### src/rtl/pxmon.sv
// Pixel-timing monitor: measures line length and lines per frame from the pixel strobes, checks them and reports lock/error status.
// Optional macro PXMON_DMACHK_EN compiles in the dmastart placement check (err[1]).
module pxmon #(
  parameter int LOCKN = 2,
  parameter int CTRW  = 20
) (
  input  logic            clk,
  input  logic            resetn,
  input  logic            dphstart,
  input  logic            dpvstart,
  input  logic            dmastart,
  input  logic [15:0]     vtot,
  input  logic            clrerr,
  output logic [CTRW-1:0] linemin,
  output logic [CTRW-1:0] linemax,
  output logic [15:0]     nlines,
  output logic            locked,
  output logic [2:0]      err,
  output logic [1:0]      dbg_state
);

  typedef enum logic [1:0] {
    UNLOCK = 2'd0,
    COUNT  = 2'd1,
    LOCK   = 2'd2
  } state_t;

  localparam int CW = (LOCKN > 1) ? $clog2(LOCKN + 1) : 1;

  state_t          state_q, state_d;
  logic [CW-1:0]   cnt_q, cnt_d;
  logic [CTRW-1:0] lctr_q, lctr_d;
  logic [CTRW-1:0] run_min_q, run_min_d;
  logic [CTRW-1:0] run_max_q, run_max_d;
  logic [CTRW-1:0] base_min, base_max;
  logic [CTRW-1:0] linemin_q, linemin_d;
  logic [CTRW-1:0] linemax_q, linemax_d;
  logic [15:0]     yc_q, yc_d;
  logic [15:0]     nlines_q, nlines_d;
  logic [2:0]      err_q, err_d;
  logic [2:0]      ev;
  logic            first_line_q, first_line_d;
  logic            first_frame_q, first_frame_d;
  logic            boundary, chk_bnd;

  assign boundary = dphstart & dpvstart;
  // The very first boundary after reset only aligns the frame counters.
  assign chk_bnd  = boundary & ~first_frame_q;

  assign ev[0] = dpvstart & ~dphstart;
  assign ev[2] = chk_bnd & ({1'b0, yc_q} != ({1'b0, vtot} + 17'd1));

`ifdef PXMON_DMACHK_EN
  logic dma_pend_q, dma_pend_d;

  // dma_pend remembers whether the most recent line start carried dmastart.
  assign ev[1] = (dmastart & ~dphstart)
               | (dphstart & dma_pend_q & ~dpvstart)
               | (chk_bnd & ~dma_pend_q);
  assign dma_pend_d = dphstart ? dmastart : dma_pend_q;

  always_ff @(posedge clk or negedge resetn) begin
    if (!resetn) dma_pend_q <= 1'b0;
    else         dma_pend_q <= dma_pend_d;
  end
`else
  logic dma_unused;
  assign dma_unused = dmastart;
  assign ev[1]      = 1'b0;
`endif

  assign base_min = boundary ? '1 : run_min_q;
  assign base_max = boundary ? '0 : run_max_q;

  always_comb begin
    lctr_d        = lctr_q;
    run_min_d     = run_min_q;
    run_max_d     = run_max_q;
    yc_d          = yc_q;
    first_line_d  = first_line_q;
    first_frame_d = first_frame_q;
    linemin_d     = linemin_q;
    linemax_d     = linemax_q;
    nlines_d      = nlines_q;
    err_d         = (clrerr ? 3'b000 : err_q) | ev;

    if (dphstart) begin
      lctr_d       = CTRW'(1);
      first_line_d = 1'b0;
      run_min_d    = base_min;
      run_max_d    = base_max;
      if (!first_line_q && (lctr_q < base_min)) run_min_d = lctr_q;
      if (!first_line_q && (lctr_q > base_max)) run_max_d = lctr_q;
      if (yc_q != 16'hFFFF) yc_d = yc_q + 16'd1;
    end else if (lctr_q != '1) begin
      lctr_d = lctr_q + 1'b1;
    end

    if (boundary) begin
      yc_d          = 16'd1;
      first_frame_d = 1'b0;
    end

    if (chk_bnd) begin
      nlines_d  = yc_q;
      linemin_d = run_min_q;
      linemax_d = run_max_q;
    end
  end

  // Any error event drops lock at once; it takes priority over boundary progress.
  always_comb begin
    state_d = state_q;
    cnt_d   = cnt_q;
    if (|ev) begin
      state_d = UNLOCK;
      cnt_d   = '0;
    end else if (boundary) begin
      case (state_q)
        UNLOCK: begin
          state_d = COUNT;
          cnt_d   = '0;
        end
        COUNT: begin
          if (cnt_q == CW'(LOCKN - 1)) begin
            state_d = LOCK;
            cnt_d   = '0;
          end else begin
            cnt_d = cnt_q + 1'b1;
          end
        end
        LOCK:    state_d = LOCK;
        default: state_d = UNLOCK;
      endcase
    end
  end

  always_ff @(posedge clk or negedge resetn) begin
    if (!resetn) begin
      state_q       <= UNLOCK;
      cnt_q         <= '0;
      lctr_q        <= '0;
      run_min_q     <= '1;
      run_max_q     <= '0;
      linemin_q     <= '0;
      linemax_q     <= '0;
      yc_q          <= '0;
      nlines_q      <= '0;
      err_q         <= '0;
      first_line_q  <= 1'b1;
      first_frame_q <= 1'b1;
    end else begin
      state_q       <= state_d;
      cnt_q         <= cnt_d;
      lctr_q        <= lctr_d;
      run_min_q     <= run_min_d;
      run_max_q     <= run_max_d;
      linemin_q     <= linemin_d;
      linemax_q     <= linemax_d;
      yc_q          <= yc_d;
      nlines_q      <= nlines_d;
      err_q         <= err_d;
      first_line_q  <= first_line_d;
      first_frame_q <= first_frame_d;
    end
  end

  assign linemin   = linemin_q;
  assign linemax   = linemax_q;
  assign nlines    = nlines_q;
  assign err       = err_q;
  assign locked    = (state_q == LOCK);
  assign dbg_state = state_q;

endmodule

### config.mk
export PLATFORM = asap7
export DESIGN_NAME = pxmon
export DESIGN_NICKNAME = d
export VERILOG_FILES = /design/src/rtl/pxmon.sv
export SDC_FILE = /design/constraint.sdc
export NUM_CORES = 1
export LEC_CHECK = 0
export BUFFER_PORTS_ARGS = -buffer_cell BUFx2_ASAP7_75t_R
export CORE_MARGIN = 1
export CORE_UTILIZATION = 40
export CORNER = BC
export CTS_BUF_LIST = BUFx4_ASAP7_75t_R
export CTS_CLUSTER_SIZE = 10
export DETAILED_ROUTE_END_ITERATION = 10
export PLACE_DENSITY = 0.65
export SYNTH_ARGS = -nofsm -noshare
export SYNTH_HDL_FRONTEND = slang
export SYNTH_SLANG_ARGS = --single-unit
### constraint.sdc
# times in ps, capacitances in fF
create_clock -name clk -period 290 [get_ports clk]
set_input_delay 29 -clock clk [delete_from_list [all_inputs] [get_ports clk]]
set_output_delay 29 -clock clk [all_outputs]
set_load 3 [all_outputs]
* Word level (Yosys, flattened, before mapping)
Cells that the tools add are included.
** Storage, ports and cells
- Register bits after elaboration :: 141
- Bits of input ports :: 22
- Output and inout bits :: 62
- Logic and storage cells :: 63
** Operators by class
- $add $sub $neg :: 4
- Order comparisons :: 2
- Eq/ne operators :: 7
- Mux-type cells :: 18
- Bitwise gates (word level) :: 7
- Reductions and logical operators :: 13
** Operators with widths (number)
- $mux W20 :: 6
- $mux W16 :: 3
- $add A20 B1 Y20 const B :: 1
- $gt A20 B20 Y1 :: 1
- $lt A20 B20 Y1 :: 1
- $ne A20 B20 Y1 const B :: 1
- $add A16 B1 Y17 const B :: 1
- $ne A16 B17 Y1 :: 1
- $add A16 B1 Y16 const B :: 1
- $ne A16 B16 Y1 const B :: 1
- $mux W2 :: 6
- $reduce_bool A2 Y1 :: 4
- $pmux W2 S3 :: 1
- $reduce_and A2 Y1 :: 3
- $and A1 B1 Y1 :: 4
- $eq A2 B1 Y1 const B :: 2
- $pmux W2 S2 :: 1
- $mux W3 :: 1
- $ne A3 B3 Y1 const B :: 1
- $or A3 B3 Y3 :: 1
- $reduce_bool A3 Y1 :: 1
- $add A2 B1 Y2 const B :: 1
- $eq A2 B2 Y1 const B :: 1
- $logic_and A1 B1 Y1 :: 2
- other kinds (4) :: 5

* Logic depth before layout (Yosys ltp)
Gate-level depths: netlist of the first run.
- Depth in word-level cells :: 6
- Depth in mapped cells :: 11
- Gate-level depth less buffers :: 8

* Least setup slack after synthesis of the first run
No wires, ideal clock.
- Kind :: reg2reg
- Start point :: reg lctr_q[7]
- End point :: reg run_max_q[10]
- Arrival :: 253.0 ps
- Slack :: 22.3 ps
- Stages on the path, launching flop included :: 11
- Buffers on the path :: 2
- Period minus slack after synthesis :: 267.7 ps
- Cell sequence :: DFFASRHQNx1 -> BUFx3 -> INVx1 -> OA33x2 -> AND3x1 -> OA211x2 -> OAI21x1 -> AO221x2 -> NAND2x2 -> BUFx6f -> AO211x2
** On the way
- Longest elaborated chain between the ends :: 3
** RTL lines
- start: declaration :: RTL line 32 : logic [CTRW-1:0] lctr_q, lctr_d;
- start signal: assignment :: RTL line 155 : lctr_q <= lctr_d;
- $gt A20 B20 Y1 :: RTL line 93 : if (!first_line_q && (lctr_q > base_max)) run_max_d = lctr_q;
- $logic_and A1 B1 Y1 :: RTL line 93
- $mux W20 :: RTL line 93
- end signal: assignment :: RTL line 157 : run_max_q <= run_max_d;
- end: declaration :: RTL line 34 : logic [CTRW-1:0] run_max_q, run_max_d;
Every way passes these cells.
A chain may end at the register's enable or synchronous reset.

* Worst setup path after layout of the first run
- Start point :: reg lctr_q[15]
- End point :: reg run_max_q[2]
The elaborated chain is that of the path after synthesis.

==> results of run 1 <==
## power by group through the flow
| stage | Clock [mW] | Combinational [mW] | Sequential, mW |
|---|---|---|---|
| 3_3_place_gp | 0 | 0.758 | 0.733 |
| 2_1_floorplan | 0 | 0.615 | 0.712 |
| 5_1_grt | 0.493 | 0.801 | 0.723 |
| 6_report | 0.463 | 0.763 | 0.717 |
| 4_1_cts | 0.471 | 0.766 | 0.718 |
| 3_5_place_dp | 0 | 0.762 | 0.734 |
## repair_timing
item                                    in CTS  in global routing
setup buffers                                0                  3
endpoints found under the setup margin       0                  9
gates resized for setup                      0                  3
hold endpoints to repair                    25                  0
hold buffers                                 7                  0
## sequential cells by signal, summed over array words and instances, names as in the netlist
| register | flops |
|---|---|
| run_max_q | 20 |
| yc_q | 16 |
| run_min_q | 20 |
| lctr_q | 20 |
| first_line_q | 1 |
| err | 2 |
| cnt_q | 2 |
| linemax | 20 |
| linemin | 20 |
| first_frame_q | 1 |
| dbg_state | 2 |
| nlines | 16 |
## critical path: stages (launching register included)
cell         delay [ps]
DFFASRHQNx1          55
BUFx3                20
XOR2x2               18
OR4x1                31
AND3x1               18
OR4x1                29
NOR2x1                9
AO221x2              27
BUFx6f               17
AND4x1               24
AO211x2              19
## per-layer routing
metal  up-vias  wire [um]  global-route usage [%]
M7           -          0                       0
M6           0          0                       0
M5           0         55                    1.86
M4          60        214                    2.04
M3         449       1240                    14.7
M2        5322       1180                    21.1
M1        3647          -                       -
## kinds of logic after synthesis
group / share of synthesized area (%)
other: 0.0649
AO/OA/AOI/OAI: 23.7
adder cells (fa/ha/maj): 0.487
XOR/XNOR: 4.65
buffers and inverters: 9.48
AND/OR/NAND/NOR: 22.2
flip-flops: 39.4
## final cells by class
class	instances	area (um2)	area share, %
Tie cell	141	6.17	3.95
Timing Repair Buffer	187	16.2	10.4
Sequential cell	140	53.1	34.0
Clock buffer	17	1.74	1.11
Multi-Input combinational cell	615	69.0	44.2
Tap cell	134	3.91	2.50
Inverter	113	4.96	3.17
Clock inverter	15	1.20	0.765
## synthesized netlist by cell type (2+ instances only)
cell           n
AND2x2        27
AND3x1        25
AND4x1        26
AND5x1        11
AO211x2       21
AO21x1        37
AO221x1        7
AO22x1         7
AO32x1         9
AOI211x1       5
AOI21x1       10
AOI221x1       2
AOI22x1       23
BUFx12f        2
BUFx2         68
BUFx3         10
BUFx6f        10
DFFASRHQNx1  140
INVx1        112
MAJx2          5
NAND2x1       86
NAND2x2        2
NAND3x1        4
NOR2x1        61
NOR3x1         5
OA211x2       11
OA21x2        77
OA31x2         4
OA33x2         4
OAI21x1       21
OAI22x1        9
OR2x2         21
OR3x1         26
OR4x1         14
OR5x1          9
XNOR2x2       25
XOR2x2        13
## path summary, 6_finish.rpt
check	start	end	slack [ps]	cells after the start
min in group clk	dphstart	first_line_q	6	3
hold reg to reg	err[0]	err[0]	40	1
setup / recovery	lctr_q[15]	run_max_q[2]	6	10
setup reg to reg	lctr_q[15]	run_max_q[2]	6	10
hold / removal	resetn	first_line_q	4	3
max in group asynchronous	resetn	run_min_q[9]	217	4
==> results_dict.tcl, run 1 <==
set metrics [dict create \
    p_clk_share_pct 23.8 \
    p_int_mw 1.18 \
    cts_buffers 17 \
    synth_warnings 1 \
    hpwlAfterDp_um 2010 \
    finalInstanceArea_um2 156 \
    post-place-ws_ps 5.53 \
    netlist_instances 960 \
    track_usage_pct 8.07 \
    rows 67 \
    grt-ovfl-total 0 \
    ant_nets 0 \
    switching_share_pct 39.2 \
    cts_root_buf "BUFx4" \
    routed_wl_um 2690 \
    netlist_top_cells_area "DFFASRHQNx1, OA21x2, NAND2x1, NOR2x1, BUFx2" \
    dieArea_um2 414 \
    diodes 0 \
    core_region_area_um2 331 \
    fin_total_pwr_mw 1.94 \
    final_core_util_pct 47.2 \
    clock_skew_ps 4.35 \
    cp_max_fo 12 \
    path_clk_slew_ps 20 \
    vdd_ir_drop_max_uv 3610 \
    status "finished clean" \
    cts_max_level 4 \
    powerDensity_mw_per_mm2 12400 \
    critPathArrivalTime_ps 325 \
    fin_crit_sh_pct 97.8 \
    chipWidth_um 20.4 \
    power_frac_comb_pct 39.3 \
    vias 9478 \
    detail_route.vias_per_cell 6.96 \
    power_leakage_nw 83.1 \
    slew_violations 0 \
    fin_ws_ps 6.28 \
    dpl-instance-area_um2 152 \
    setup.worst_path.end_class "flop" \
    synth_top_area_share_pct 39.4 \
    ys.flop_type "DFFASRHQNx1" \
    nFillCells 1751 \
    insertion_delay_ps 56 \
    syn_area_um2 135 \
    drtPass1Iterations 4 \
    synth_cell_types 48 \
    drc 0 \
    worstSetupPathType "flop to flop" \
    synth-seq-cells 140 \
    io_pins 84 \
    start_kind "flop" \
    period_needed_ps 284 \
    async_flop_share_pct 100 \
    setup_viol 0 \
    worstPathRequired_ps 331 \
    synth.avg_cell_area_um2 0.140 \
    fin_tns_setup_ps 0 \
    nets 1237 \
    grt_max_degree 38 \
    initial_utilization_pct 40.7 \
    mostFrequentLayoutCells "DFFASRHQNx1, TIEHIx1, INVx1" \
    maxCapViolCount 0 \
    worst_pin_slew_ps 91.1 \
    grt_pass1_wl_um 4310 \
    final_cells 1362 \
    hold_class "primary input to async pin" \
    die_h_um 20.4 \
    maxSlewHeadroom_pct 71.5 \
    place.gp.congestion 0.564 \
    post-place-cells 1320 \
    first_iter_violations 265 \
    cts_max_path_buffers 2 \
    clock_sinks 140 \
    fmax_mhz 3520 \
    ys_seq_area_share_pct 39.4 \
    seq_power_share_pct 36.9 \
    syn2layout_area_growth_pct 16.0 \
    worst_hold_slack_ps 4.33 \
    p_switching_uw 762 \
    grt_pass1_vias 8409 \
    io_buffers 81 \
    final-hold-violation-count 0 \
    synth_top_area_cell "DFFASRHQNx1" \
    cts_tree "built" \
    wl_per_cell_um 1.97 \
    drive_gt1_share_pct 35.8 \
]
(Power assumes the default switching activity.)
==> inputs of run 2 (changes only) <==
--- a/config.mk
+++ b/config.mk
@@ -5,6 +5,7 @@
 export SDC_FILE = /design/constraint.sdc
 export NUM_CORES = 1
 export LEC_CHECK = 0
+export ABC_AREA = 1
 export BUFFER_PORTS_ARGS = -buffer_cell BUFx2_ASAP7_75t_R
 export CORE_MARGIN = 1
 export CORE_UTILIZATION = 40
@@ -12,6 +13,7 @@
 export CTS_BUF_LIST = BUFx4_ASAP7_75t_R
 export CTS_CLUSTER_SIZE = 10
 export DETAILED_ROUTE_END_ITERATION = 10
+export GPL_ROUTABILITY_DRIVEN = 0
 export PLACE_DENSITY = 0.65
 export SYNTH_ARGS = -nofsm -noshare
 export SYNTH_HDL_FRONTEND = slang
==> results_dict.tcl, run 2 <==
set metrics [dict create \
    status "finished clean" \
    maxCapViolCount 0 \
    yosys-top-cells-count "INVx1, DFFASRHQNx1, OAI21x1" \
    nFillCells 1836 \
    first_iter_violations 178 \
    dieArea_um2 433 \
    worstPathRequired_ps 333 \
    fin_total_pwr_mw 2.02 \
    synth_top_area_cell "DFFASRHQNx1" \
    async_flop_share_pct 100 \
    synth-compound-area-share_pct 21.2 \
    track_usage_pct 7.69 \
    switching_share_pct 41.1 \
    final_common_cell "INVx1" \
    critPathArrivalTime_ps 321 \
    m3WireLength_um 1370 \
    chipWidth_um 20.8 \
    synth_top_area_share_pct 37.5 \
    rsz0062_at_grt "no" \
    netlist_instances 1080 \
    grt_pass1_wl_um 4320 \
    fin_crit_sh_pct 96.0 \
    mostFrequentLayoutCells "INVx1, DFFASRHQNx1, TIEHIx1" \
    power_frac_comb_pct 44.5 \
    cts_buffers 17 \
    ys.flop_type "DFFASRHQNx1" \
    wl_per_cell_um 1.79 \
    synth_comb_area_leader "simple AND/OR/NAND/NOR gates" \
    clock_skew_ps 4.72 \
    synth_simple_gate_area_share_pct 25.3 \
    core_region_area_um2 349 \
    synth_cell_types 44 \
    synth-xor-area-share_pct 6.13 \
    power_leakage_nw 89.7 \
    initial_utilization_pct 40.6 \
    syn_area_um2 142 \
    p_switching_uw 829 \
    rows 69 \
    netlist_top_cells_area "DFFASRHQNx1, OAI21x1, NOR2x1, INVx1, AO21x1" \
    post-cts-setup-buffers 0 \
    clock_sinks 140 \
    grt_max_degree 53 \
    hpwlAfterDp_um 2040 \
    detail_route.vias_per_cell 6.32 \
    synth.avg_cell_area_um2 0.131 \
    worstSetupPathType "flop to flop" \
    vias 9384 \
    p_clk_share_pct 22.9 \
    fmax_mhz 3590 \
    routed_wl_um 2660 \
    cts_max_path_buffers 2 \
    grt_pass1_vias 8768 \
    vdd_ir_drop_max_uv 3440 \
    ant_nets 0 \
    drc 0 \
    io_buffers 81 \
    setup.worst_path.end_class "flop" \
    grt-ovfl-total 0 \
    synth_warnings 1 \
    fin_tns_setup_ps 0 \
    period_needed_ps 278 \
    setup_viol 0 \
    nets 1356 \
    cts_max_level 4 \
    final-hold-violation-count 0 \
    drtPass1Iterations 3 \
    start_kind "flop" \
    worst_pin_slew_ps 192 \
    path_clk_slew_ps 19 \
    synth_fa_ha_area_share_pct 0.834 \
    ys_seq_area_share_pct 37.5 \
    synth.most_common_cell "INVx1" \
    hold_class "primary input to async pin" \
    wl_m2_um 1070 \
    powerDensity_mw_per_mm2 12400 \
    rrSetupSlack_ps 12 \
    cts_tree "built" \
    p_int_mw 1.19 \
    slew_violations 0 \
    syn2layout_area_growth_pct 14.8 \
    insertion_delay_ps 57 \
    cts_root_buf "BUFx4" \
    diodes 0 \
    wl_m4_um 173 \
    seq_power_share_pct 32.5 \
    io_pins 84 \
    drive_gt1_share_pct 27.7 \
    maxSlewHeadroom_pct 40.1 \
    cp_max_fo 13 \
    synth-seq-cells 140 \
    die_h_um 20.8 \
]
==> run 2: cell types whose count changed after synthesis, sizes merged, moves of 52 or more <==
cell and change:
OAI21 +110, OA21 -70, NOR2 +63, AO21 +54, AND2 +52, INV +76
==> run 2: critical path, stage by stage, from the launching register on <==
cell and delay, ps:
DFFASRHQNx1 51, NOR2x2 14, AND3x2 29, NAND2x2 11
NOR2x2 13, NAND2x2 12, NOR2x2 12, NAND2x1 14
OR4x2 45, NOR3x2 33, OAI21x1 14, OAI21x1 7
==> run 2: final timing paths <==
kind                           from        end  cells after the start
setup / recovery            yc_q[1]    yc_q[0]                     11
hold / removal               resetn  lctr_q[9]                      3
setup reg to reg            yc_q[1]    yc_q[0]                     11
hold reg to reg            cnt_q[1]   cnt_q[1]                      1
max in group asynchronous    resetn  nlines[3]                      4
min in group clk             clrerr     err[2]                      5
==> run 2: power by group through the flow <==
stage,clock (mW),combinational (mW),sequential (mW)
floorplan,0,0.741,0.668
global placement,0,0.892,0.671
detailed placement,0,0.900,0.672
CTS,0.472,0.903,0.657
global route,0.493,0.939,0.662
finish,0.463,0.899,0.657
==> run 2: kinds of logic after synthesis <==
logic type,after synthesis
flops,140
fa+ha+maj,9
compound gates,273
xor+xnor,54
other cells,2
simple gates,363
buf+inv,239
==> run 2: area by class of cell <==
| type | count | area, um2 | area share [%] |
|---|---|---|---|
| clock buffers | 17 | 1.74 | 1.07 |
| inverters | 189 | 8.35 | 5.14 |
| repair buffers | 146 | 12.2 | 7.52 |
| well taps | 138 | 4.02 | 2.47 |
| tie cells | 141 | 6.17 | 3.79 |
| multi-input cells | 699 | 75.6 | 46.5 |
| clock inverters | 15 | 1.40 | 0.861 |
| flip-flops and latches | 140 | 53.1 | 32.6 |
==> run 2: stage by stage <==
stage | utilization (%) | hold slack, ps | cell area [um2] | setup WS [ps] | instances
CTS | 46.6 | 4.73 | 163 | 0.942 | 1485
finish | 46.6 | 7.81 | 163 | 11.5 | 1485
floorplan | - | 3.21 | 148 | 16.0 | 1219
global route | 46.6 | 6.76 | 163 | 1.87 | 1485
detailed placement | 45.6 | 36.3 | 159 | 3.10 | 1448
global placement | 45.6 | 35.5 | 159 | 4.84 | 1448
==> run 2: what timing repair did <==
action | in CTS | in global routing
setup endpoints to repair | 4 | 13
pin swaps | 1 | 0
resized for setup | 0 | 1
hold endpoints to repair | 30 | 0
hold buffers | 5 | 0
cloned | 0 | 0
==> run 2: layer usage <==
metal / global-route usage [%] / part of all wire (%)
M2: 17.7 / 40
M3: 16.2 / 52
M4: 1.95 / 6.5
M5: 1.54 / 1.8
M6: 0 / 0
M7: 0 / 0
==> inputs of run 3 (changes only) <==
==> constraint.sdc (replaced) <==
# times in ps, capacitances in fF
create_clock -name clk -period 290 [get_ports clk]
set_input_delay 14.5 -clock clk [delete_from_list [all_inputs] [get_ports clk]]
set_output_delay 14.5 -clock clk [all_outputs]
set_load 3 [all_outputs]
==> results_dict.tcl, run 3 (synthesis results as in run 2) <==
set metrics [dict create \
    nFillCells 1857 \
    insertion_delay_ps 57 \
    rows 69 \
    fin_total_pwr_mw 1.98 \
    drc 0 \
    powerDensity_mw_per_mm2 12300 \
    cts_tree "built" \
    syn2layout_area_growth_pct 13.9 \
    setup_viol 0 \
    mostFrequentLayoutCells "INVx1, DFFASRHQNx1, TIEHIx1" \
    detail_route.vias_per_cell 6.38 \
    maxCapViolCount 0 \
    track_usage_pct 7.69 \
    cp_max_fo 13 \
    diodes 0 \
    core_region_area_um2 349 \
    nets 1345 \
    rsz0062_at_grt "no" \
    path_clk_slew_ps 21 \
    io_pins 84 \
    m3WireLength_um 1350 \
    fin_crit_sh_pct 95.2 \
    clock_skew_ps 4.42 \
    hold_class "primary input to flop" \
    vias 9395 \
    grt_max_degree 84 \
    io_buffers 81 \
    critPathArrivalTime_ps 317 \
    clock_sinks 140 \
    first_iter_violations 170 \
    maxSlewHeadroom_pct 16.2 \
    initial_utilization_pct 40.6 \
    cts_max_path_buffers 2 \
    post-cts-setup-buffers 0 \
    chipWidth_um 20.8 \
    status "finished clean" \
    wl_per_cell_um 1.78 \
    grt_pass1_vias 8776 \
    worstSetupPathType "flop to flop" \
    worst_pin_slew_ps 268 \
    wl_m2_um 1070 \
    routed_wl_um 2630 \
    setup.worst_path.end_class "flop" \
    slew_violations 0 \
    rrSetupSlack_ps 14 \
    multi_input_area_um2 75.6 \
    fin_tns_setup_ps 0 \
    dieArea_um2 433 \
    grt_pass1_wl_um 4350 \
    period_needed_ps 276 \
    regArea_um2 53.1 \
    ant_nets 0 \
    start_kind "flop" \
    cts_max_level 4 \
    worstPathRequired_ps 331 \
    drive_gt1_share_pct 27.0 \
    cts_buffers 17 \
    cts_root_buf "BUFx4" \
    die_h_um 20.8 \
    fmax_mhz 3620 \
    wl_m4_um 167 \
    hpwlAfterDp_um 2000 \
    vdd_ir_drop_max_uv 3220 \
    power_leakage_nw 88.6 \
    final-hold-violation-count 0 \
    final_common_cell "INVx1" \
    drtPass1Iterations 4 \
    grt-ovfl-total 0 \
]
==> run 3: cell types whose count changed in the layout (fill, tap and decap cells not counted) <==
| cell | previous run | this run |
|---|---|---|
| BUFx2 | 85 | 88 |
| INVx3 | 4 | 6 |
| CKINVDCx5p33 | 1 | 0 |
| BUFx6f | 12 | 13 |
| INVx5 | 3 | 2 |
| BUFx3 | 49 | 34 |
| INVx4 | 4 | 2 |
| INVx2 | 6 | 7 |
==> run 3: critical path: stages (launching register included) <==
cell         delay [ps]
DFFASRHQNx1          51
NOR2x2               14
AND3x2               29
NAND2x2              11
NOR2x2               13
NAND2x2              12
NOR2x2               11
NAND2x1              14
OR4x2                45
NOR3x2               33
OAI21x1              14
OAI21x1               7
==> run 3: power by group <==
part | internal [mW] | total [mW] | switching, mW
Combinational | 0.413 | 0.883 | 0.470
Clock | 0.162 | 0.440 | 0.278
Sequential | 0.597 | 0.657 | 0.0595
Total | 1.17 | 1.98 | 0.807
==> run 3: layout make-up <==
type	count	share of cell area (%)
tie	141	3.82
sequential	140	32.9
clock buffer	17	1.08
clock inverter	14	0.624
multi-input combinational	699	46.9
timing repair buffer	135	7.00
tap	138	2.50
inverter	189	5.18
==> run 3: stage by stage <==
stage	setup WS [ps]	cells	util [%]	hold WS, ps	cell area, um2
floorplan	16.0	1219	-	-11.3	148
global route	4.02	1473	46.2	4.42	161
global placement	7.97	1434	45.2	34.2	158
finish	13.9	1473	46.2	6.80	161
detailed placement	6.71	1434	45.2	34.1	158
CTS	2.80	1473	46.2	3.68	161
==> run 3: metal layers <==
| layer | global-route usage (%) | part of all wire, % |
|---|---|---|
| M2 | 18.0 | 41 |
| M3 | 15.9 | 51 |
| M4 | 1.89 | 6.4 |
| M5 | 1.59 | 1.7 |
| M6 | 0 | 0 |
| M7 | 0 | 0 |
==> run 3: worst paths after layout <==
path                               endpoint  cells after the start  startpoint
worst max register to register      yc_q[0]                     11     yc_q[1]
max in group asynchronous         nlines[7]                      4      resetn
worst min register to register     cnt_q[1]                      1    cnt_q[1]
worst max-delay path                yc_q[0]                     11     yc_q[1]
worst min-delay path                 err[2]                      6      clrerr
min in group asynchronous       linemin[12]                      3      resetn
==> run 3: what timing repair did <==
item | CTS | global route
hold buffers | 8 | 0
hold endpoints to repair | 43 | 0
resized for setup | 0 | 1
setup endpoints to repair | 0 | 13
